[config.mk]
export PLATFORM = ihp-sg13g2
export DESIGN_NAME = axi_stream_pkt_arb
export DESIGN_NICKNAME = d
export VERILOG_FILES = /design/src/rtl/axi_stream_pkt_arb.sv
export SDC_FILE = /design/constraint.sdc
export NUM_CORES = 1
export LEC_CHECK = 0
export BUFFER_PORTS_ARGS = -buffer_cell sg13g2_buf_2
export CORE_ASPECT_RATIO = 1.25
export CORE_MARGIN = 18
export CORE_UTILIZATION = 35
export DETAILED_ROUTE_END_ITERATION = 12
export PLACE_DENSITY_LB_ADDON = 0.1
export SLEW_MARGIN = 20
export SYNTH_ARGS = -nofsm -noshare
export SYNTH_HDL_FRONTEND = slang
export SYNTH_SLANG_ARGS = --single-unit
[constraint.sdc]
create_clock -name i_clk -period 3.82 [get_ports i_clk]
set_input_delay 0.191 -clock i_clk [delete_from_list [all_inputs] [get_ports i_clk]]
set_output_delay 0.191 -clock i_clk [all_outputs]
set_load 0.01 [all_outputs]
[src/rtl/axi_stream_pkt_arb.sv]
// axi_stream_pkt_arb: packet-aware round-robin arbiter sharing one stream output
// between NUM_IN requesters. Grant is held from the first accepted beat of a
// source until its eop beat transfers, so packets never interleave.
// Optional feature: define AXI_STREAM_PKT_ARB_TAG_EN to overwrite the low
// $clog2(NUM_IN) bits of the output ctl with the source index.
module axi_stream_pkt_arb #(
    parameter int unsigned NUM_IN   = 4,
    parameter int unsigned DAT_BYTS = 8,
    parameter int unsigned DAT_BITS = DAT_BYTS * 8,
    parameter int unsigned CTL_BITS = 8,
    parameter int unsigned MOD_BITS = $clog2(DAT_BYTS)
) (
    input  logic                               i_clk,
    input  logic                               i_rst,
    input  logic [NUM_IN-1:0][DAT_BITS-1:0]    i_axi_dat,
    input  logic [NUM_IN-1:0]                  i_axi_val,
    input  logic [NUM_IN-1:0]                  i_axi_sop,
    input  logic [NUM_IN-1:0]                  i_axi_eop,
    input  logic [NUM_IN-1:0]                  i_axi_err,
    input  logic [NUM_IN-1:0][MOD_BITS-1:0]    i_axi_mod,
    input  logic [NUM_IN-1:0][CTL_BITS-1:0]    i_axi_ctl,
    output logic [NUM_IN-1:0]                  i_axi_rdy,
    output logic [DAT_BITS-1:0]                o_axi_dat,
    output logic                               o_axi_val,
    output logic                               o_axi_sop,
    output logic                               o_axi_eop,
    output logic                               o_axi_err,
    output logic [MOD_BITS-1:0]                o_axi_mod,
    output logic [CTL_BITS-1:0]                o_axi_ctl,
    input  logic                               o_axi_rdy,
    output logic [NUM_IN-1:0]                  o_grant,
    output logic                               o_locked
);

    localparam int unsigned IDX_W = $clog2(NUM_IN);

    typedef enum logic [0:0] {
        IDLE   = 1'b0,
        LOCKED = 1'b1
    } state_t;

    state_t              state, state_nxt;
    logic [IDX_W-1:0]    ptr, ptr_nxt;
    logic [IDX_W-1:0]    lock_idx, lock_nxt;
    logic [IDX_W-1:0]    sel, cand;
    logic                sel_vld;
    logic                out_free;
    logic                xfer;
    logic [NUM_IN-1:0]   sel_onehot;
    logic [CTL_BITS-1:0] ctl_sel;

    assign out_free   = ~o_axi_val | o_axi_rdy;
    assign sel_onehot = NUM_IN'(1) << sel;
    assign xfer       = sel_vld & out_free & i_axi_val[sel] & ~i_rst;
    assign o_grant    = (sel_vld & ~i_rst) ? sel_onehot : '0;
    assign i_axi_rdy  = (sel_vld & out_free & ~i_rst) ? sel_onehot : '0;
    assign o_locked   = (state == LOCKED);

`ifdef AXI_STREAM_PKT_ARB_TAG_EN
    localparam logic [CTL_BITS-1:0] TAG_MASK = CTL_BITS'((1 << IDX_W) - 1);
    assign ctl_sel = (i_axi_ctl[sel] & ~TAG_MASK) | CTL_BITS'(sel);
`else
    assign ctl_sel = i_axi_ctl[sel];
`endif

    // Source select: locked owner, else first valid searching upward from ptr+1
    always_comb begin
        sel     = lock_idx;
        sel_vld = 1'b0;
        cand    = '0;
        if (state == LOCKED) begin
            sel_vld = 1'b1;
        end else begin
            for (int unsigned k = 1; k <= NUM_IN; k++) begin
                cand = IDX_W'((32'(ptr) + k) % NUM_IN);
                if (!sel_vld && i_axi_val[cand]) begin
                    sel     = cand;
                    sel_vld = 1'b1;
                end
            end
        end
    end

    // Next-state: a non-eop beat in IDLE locks the source until its eop
    always_comb begin
        state_nxt = state;
        ptr_nxt   = ptr;
        lock_nxt  = lock_idx;
        case (state)
            IDLE: begin
                if (xfer) begin
                    if (i_axi_eop[sel]) begin
                        ptr_nxt = sel;
                    end else begin
                        state_nxt = LOCKED;
                        lock_nxt  = sel;
                    end
                end
            end
            LOCKED: begin
                if (xfer && i_axi_eop[sel]) begin
                    state_nxt = IDLE;
                    ptr_nxt   = lock_idx;
                end
            end
            default: state_nxt = IDLE;
        endcase
    end

    // State register; ptr resets to the last index so input 0 wins first
    always_ff @(posedge i_clk) begin
        if (i_rst) begin
            state    <= IDLE;
            ptr      <= IDX_W'(NUM_IN - 1);
            lock_idx <= '0;
        end else begin
            state    <= state_nxt;
            ptr      <= ptr_nxt;
            lock_idx <= lock_nxt;
        end
    end

    // Output stage: loads whenever empty or being drained
    always_ff @(posedge i_clk) begin
        if (i_rst) begin
            o_axi_val <= 1'b0;
            o_axi_dat <= '0;
            o_axi_sop <= 1'b0;
            o_axi_eop <= 1'b0;
            o_axi_err <= 1'b0;
            o_axi_mod <= '0;
            o_axi_ctl <= '0;
        end else if (out_free) begin
            o_axi_val <= xfer;
            if (xfer) begin
                o_axi_dat <= i_axi_dat[sel];
                o_axi_sop <= i_axi_sop[sel];
                o_axi_eop <= i_axi_eop[sel];
                o_axi_err <= i_axi_err[sel];
                o_axi_mod <= i_axi_mod[sel];
                o_axi_ctl <= ctl_sel;
            end
        end
    end

endmodule

Word-level counts from Yosys, hierarchy flattened

Index checks and enable logic that the tools add are counted.

$add $sub $neg: 4
Magnitude comparators: 5
Equal/unequal tests: 3
Shift-type cells: 1
Multiplexer cells: 45
Bitwise logic cells: 10
Reduce and logical (&&, ||, !) cells: 10

Operators by type and width:

| kind                | number |
|---|---|
| $bmux 64 s2         | 1 |
| $mux 64             | 1 |
| $mux 1              | 19 |
| $bmux 1 s2          | 8 |
| $bmux 8 s2          | 1 |
| $mux 2              | 8 |
| $lt 2x3->1 const B  | 5 |
| $mux 4              | 2 |
| $mux 8              | 1 |
| $bmux 3 s2          | 1 |
| $reduce_and 3->1    | 2 |
| $and 1x1->1         | 5 |
| $add 2x1->2 const B | 2 |
| $add 2x2->2 const B | 2 |
| $logic_and 1x1->1   | 4 |
| $ne 2x2->1 const B  | 2 |
| $not 1->1           | 4 |
| $pmux 2 s2          | 1 |
| $shl 1x2->4 const A | 1 |
| $logic_not 1->1     | 3 |
| $mux 3              | 1 |
| $ne 2x1->1 const B  | 1 |
| $pmux 1 s2          | 1 |
| $reduce_and 2->1    | 1 |
| $or 1x1->1          | 1 |

Bits in registers: 84
Input port bits: 319
Output and inout bits: 88
Logic and storage cells: 88

Logic depth before layout (Yosys ltp)

Depth after elaboration: 24
Gate-level depth with buffers: 13
Gate-level depth less buffers: 7

Worst setup path before layout

No wires, ideal clock.

Kind: reg2reg
Start: reg state (netlist: o_locked)
End: reg o_axi_dat[27]
Library setup time: 0.122 ns
Data arrival time: 1.533 ns
Required time: 3.698 ns
Path slack: 2.165 ns
Cell stages (with the launch flop): 10
Path buffers: 4
Clock period less this slack: 1.655 ns
Cell sequence: dfrbpq_1 buf_4 or2_1 or4_1 nand3_1 buf_2 buf_8 buf_1 mux4_1 mux2_1

Cells in the longest elaborated chain, start to end: 6
Elaborated cells between the ends (all ways): 10
Those cells by class: 6 x mux; 3 x bitwise; 1 x reduce/logical

Ends and longest elaborated chain:

| element                      | RTL line | source |
|---|---|---|
| start, declared              | 42       | `state_t state, state_nxt;` |
| start signal, assigned       | 117      | `state <= state_nxt;` |
| $mux 2                       | 71       | `if (state == LOCKED) begin` |
| $bmux 1 s2                   | 54       | `assign xfer = sel_vld & out_free & i_axi_val[sel] & ~i_rst;` |
| $mux 1 (not written as such) | 54       |  |
| $and 1x1->1 (2 in a row)     | 54       |  |
| $reduce_and 2->1 (no line)   | -        |  |
| end signal, assigned         | 136      | `o_axi_dat <= i_axi_dat[sel];` |
| end, declared                | 23       | `output logic [DAT_BITS-1:0] o_axi_dat,` |

Parallel ways exist; a longest one is shown, timed or not. The select of a mux whose other input is x is not followed.
A chain may end at the register's enable or synchronous reset.

Final worst setup path

Start: reg ptr[1]
End: reg o_axi_err

Cells in the longest elaborated chain, start to end: 22
Elaborated cells between the ends (all ways): 39
Those cells by class: 4 x add/sub; 25 x mux; 3 x bitwise; 7 x reduce/logical

Ends and longest elaborated chain:

| element                      | RTL line | source |
|---|---|---|
| start, declared              | 43       | `logic [IDX_W-1:0] ptr, ptr_nxt;` |
| start signal, assigned       | 114      | `ptr <= IDX_W'(NUM_IN - 1);` |
| start signal, assigned       | 118      | `ptr <= ptr_nxt;` |
| $add 2x1->2                  | 75       | `cand = IDX_W'((32'(ptr) + k) % NUM_IN);` |
| $bmux 1 s2                   | 76       | `if (!sel_vld && i_axi_val[cand]) begin` |
| $mux 1 (not written as such) | 76       |  |
| $mux 1                       | 76       |  |
| $mux 1                       | 71       |  |
| $logic_not 1->1              | 76       |  |
| $logic_and 1x1->1            | 76       |  |
| $mux 1                       | 76       |  |
| (+5 left out)                | -        |  |
| $logic_not 1->1              | 76       |  |
| $logic_and 1x1->1            | 76       |  |
| $mux 2                       | 76       |  |
| $mux 2                       | 71       |  |
| $bmux 1 s2                   | 54       |  |
| $mux 1 (not written as such) | 54       |  |
| $and 1x1->1 (2 in a row)     | 54       |  |
| $reduce_and 2->1 (no line)   | -        |  |
| end signal, assigned         | 139      | `o_axi_err <= i_axi_err[sel];` |
| end, declared                | 27       | `output logic o_axi_err,` |

Parallel ways exist; a longest one is shown, timed or not. The select of a mux whose other input is x is not followed.

==> summary.md <==
The run finished, with violations left. The checks that failed: max-fanout violations. The run gives 0 as the setup fix buffers added after clock tree synthesis. Clock-pin slew was measured on the worst setup and hold paths at 30 ps. The run gives 0.360 as the starting density of the core. The area inside the core boundary is 29100 um^2, and the total CTS buffers is 17. The floorplan step set the die height to 229 um. The actual slew at the worst max-slew pin is 414 ps.

CTS built an H-tree with a depth of 4. The leading cell type by number of instances after synthesis was dfrbpq_1. The total global routing track utilization is 0.0923. Port buffering added 406 buffers.

For the fraction of the yosys area taken by sequential cells, the log shows 0.393. For the total negative slack, the log shows 0 ps. The prevailing post-synth register cell was dfrbpq_1. The die extent in x was 191 um; the relative slew slack was 0.835. The leakage power total was 967 nW. For the arrival time at the worst endpoint, the log shows 2590 ps. Clock tree synthesis selected as its root buffer the cell buf_8. The worst-case IR drop observed on VDD is 3.32 mV. The flip-flop and latch area came out at 4120 um^2. The tools report the end-of-flow core utilization as 0.528. STA classifies the critical path endpoint as a flop.

The maximum clock insertion buffer count came out at 2. The tools report the final weighted congestion in routability-driven placement as 0.620. Initial antenna violation count: 0.

The detailed router finished its first iteration with 240 violations. The insertion delay of the later-clocked pin in the worst-skew pair is 290 ps, and the synthesis-to-layout area growth is 46.7%. The area enclosed by the die boundary is 43800 um^2.

The synthesized netlist occupies a cell area of 10500 um^2. Counting distinct cell types in the post-synthesis netlist gives 30. The class of the tightest hold or removal check was in -> reg. At the worst endpoint, the required time is 3990 ps. The run gives 5715 as the number of global-route vias before repair.

Walking the worst path, the cells encountered are nor2b_1 > nand4_1 > nand3_1 > buf_1 > buf_1 > buf_1 > mux4_1 > mux2_1. The flop and latch count out of synthesis works out to 84. The logs give 0 for the tap cell count and 44.2 mm for the global-route wire length before repair.

The commonest cells after synthesis are 84 x dfrbpq_1, 82 x nor2b_1, 80 x mux2_1. Library cell contributing the largest single delay on the critical path: buf_1. Entering global routing, the biggest net connects 17 pins.

The run gives 5.37 mW as the final total power. The number of max-slew violations in the final report was 0. The area taken by multi-input logic gates came out at 5740 um^2.

The post-layout minimum cycle time was 2420 ps; the number of standard cells in the layout, taps in and fillers out was 960. Number of warnings printed during yosys synthesis: 1. Worst stage delay on the critical path: 420 ps. The post-detailed-placement cell area was 14600 um^2; the final worst clock skew was 4.57 ps. Synthesis produced 435 cells. The number of sinks on the clock net is 84. Wires add up to 31.4 mm.

The routed length per placed instance came out at 32.7 um. The worst setup path is launched from a flop. By area the synthesized netlist is led by dfrbpq_1 39%, mux4_1 28%, mux2_1 14%.

The biggest fanout along the worst timing path came out at 8. Based on the critical path, the design can be clocked at up to 413 MHz. The pre-antenna-repair detailed-routing pass consisted of 6 iterations. Setup violations remaining at the end of the flow were counted as 0.

The max-fanout violation count was 1. The via total after detailed routing is 5034, and the ratio of total power to cell area is 349 nW/um^2. The biggest area consumer among synthesized cells is dfrbpq_1. The number of hold violations in the final report is 0, and the floorplan row count is 50. The most numerous cell type found on the critical path is buf_1.

Summed over all layers, the global routing overflow is 0. Area fraction of the dominant cell type after synthesis: 0.393. The critical path is of the reg -> reg type. TritonCTS built the clock tree. The share of post-route cells with drive strength above 1 came out at 0.443. The run gives 1654 as the final-layout fill cell count. The run gives 0 as the diode insertion count for antenna repair.

Once layout is done, the placed cells without fillers occupy 15400 um^2. The DRC violations left is 0. In this run, placement finished with an instance count of 931. After legalization and detailed placement, the total HPWL measured 27.4 mm. In the routed layout, each cell is associated on average with a via count of 5.24. Across the run, the number of max-cap violations was 0. For this run, the post-layout net count is 1269. The share of the clock period used by the worst path is 0.633, and the count of instances resized after the clock tree is built is 0. Setup repair after global routing left no endpoint under its margin. Each instance of the synthesized netlist takes up on average 24.1 um^2.

I/O pin total: 407. The post-detailed-route count of antenna-violating nets is 0. In this run, post-CTS hold repair placed 0 buffers.
## placed cells by master (no fill, tap or decap), drive strengths merged
master / Yosys / routed
mux2: 80 / 80
buf: 44 / 474
nor2b: 83 / 83
nor4: 1 / 1
mux4: 78 / 78
a221oi: 3 / 3
and2: 1 / 1
or2: 7 / 7
nand2b: 5 / 5
or3: 1 / 1
nand2: 3 / 3
nand4: 2 / 2
or4: 3 / 3
inv: 8 / 20
tiehi: 1 / 84
a22oi: 1 / 1
dfrbpq: 84 / 84
o21ai: 3 / 3
a21oi: 5 / 5
a21o: 1 / 1
and3: 2 / 2
nor2: 9 / 9
nor3: 6 / 6
nand3: 4 / 4
## worst max-delay path: cells and delay by family, from the launching register on
family,cells,cell delay (ps)
multiplexers,2,440
AND/OR/NAND/NOR,3,470
buffers and inverters,3,1120
flip-flops,1,250
## state kept, by name (all words and copies together) (netlist names)
register	count
o_axi_dat	64
o_axi_ctl	8
o_axi_mod	3
lock_idx	2
ptr	2
o_axi_eop	1
o_axi_err	1
o_axi_sop	1
o_axi_val	1
o_locked	1
## per-stage QoR
step	hold slack [ps]	worst slack, ps
detailed placement	321	1310
finish	114	1400
global placement	324	1420
CTS	96.1	1400
floorplan	303	2160
global route	121	1250
## power by group
group | switching (mW) | internal (mW)
Clock | 0.298 | 0.635
Sequential | 0.128 | 1.75
Combinational | 0.950 | 1.61
Total | 1.37 | 3.99
## final timing paths
kind / startpoint / to / slack [ps] / depth (start not counted)
max: ptr[1] / o_axi_err / 1400 / 8
min: o_axi_rdy / o_axi_val / 110 / 4
max reg2reg: ptr[1] / o_axi_err / 1400 / 8
min reg2reg: o_axi_eop / o_axi_eop / 330 / 2
## cells by family (layout without fill, tap and decap cells)
| logic type | count (synthesis) | in the layout | share of synthesized area |
|---|---|---|---|
| other cells | 1 | 84 | 0.000693 |
| flops | 84 | 84 | 0.393 |
| simple gates | 127 | 127 | 0.112 |
| mux | 158 | 158 | 0.422 |
| buf+inv | 52 | 494 | 0.0594 |
| compound gates | 13 | 13 | 0.0133 |
## routing by layer
metal   routed length, um  global-route usage
Metal2              15800               0.215
Metal4                412            0.000720
Metal3              15200               0.159
Metal5                  0                   0
## layout make-up
| type | count | share of cell area |
|---|---|---|
| tie cells | 84 | 0.0397 |
| inverters | 8 | 0.00283 |
| clock inverters | 12 | 0.00425 |
| repair buffers | 457 | 0.264 |
| multi-input cells | 298 | 0.373 |
| clock buffers | 17 | 0.0487 |
| flip-flops and latches | 84 | 0.268 |
Note: power is estimated with default switching activity, not from simulation.
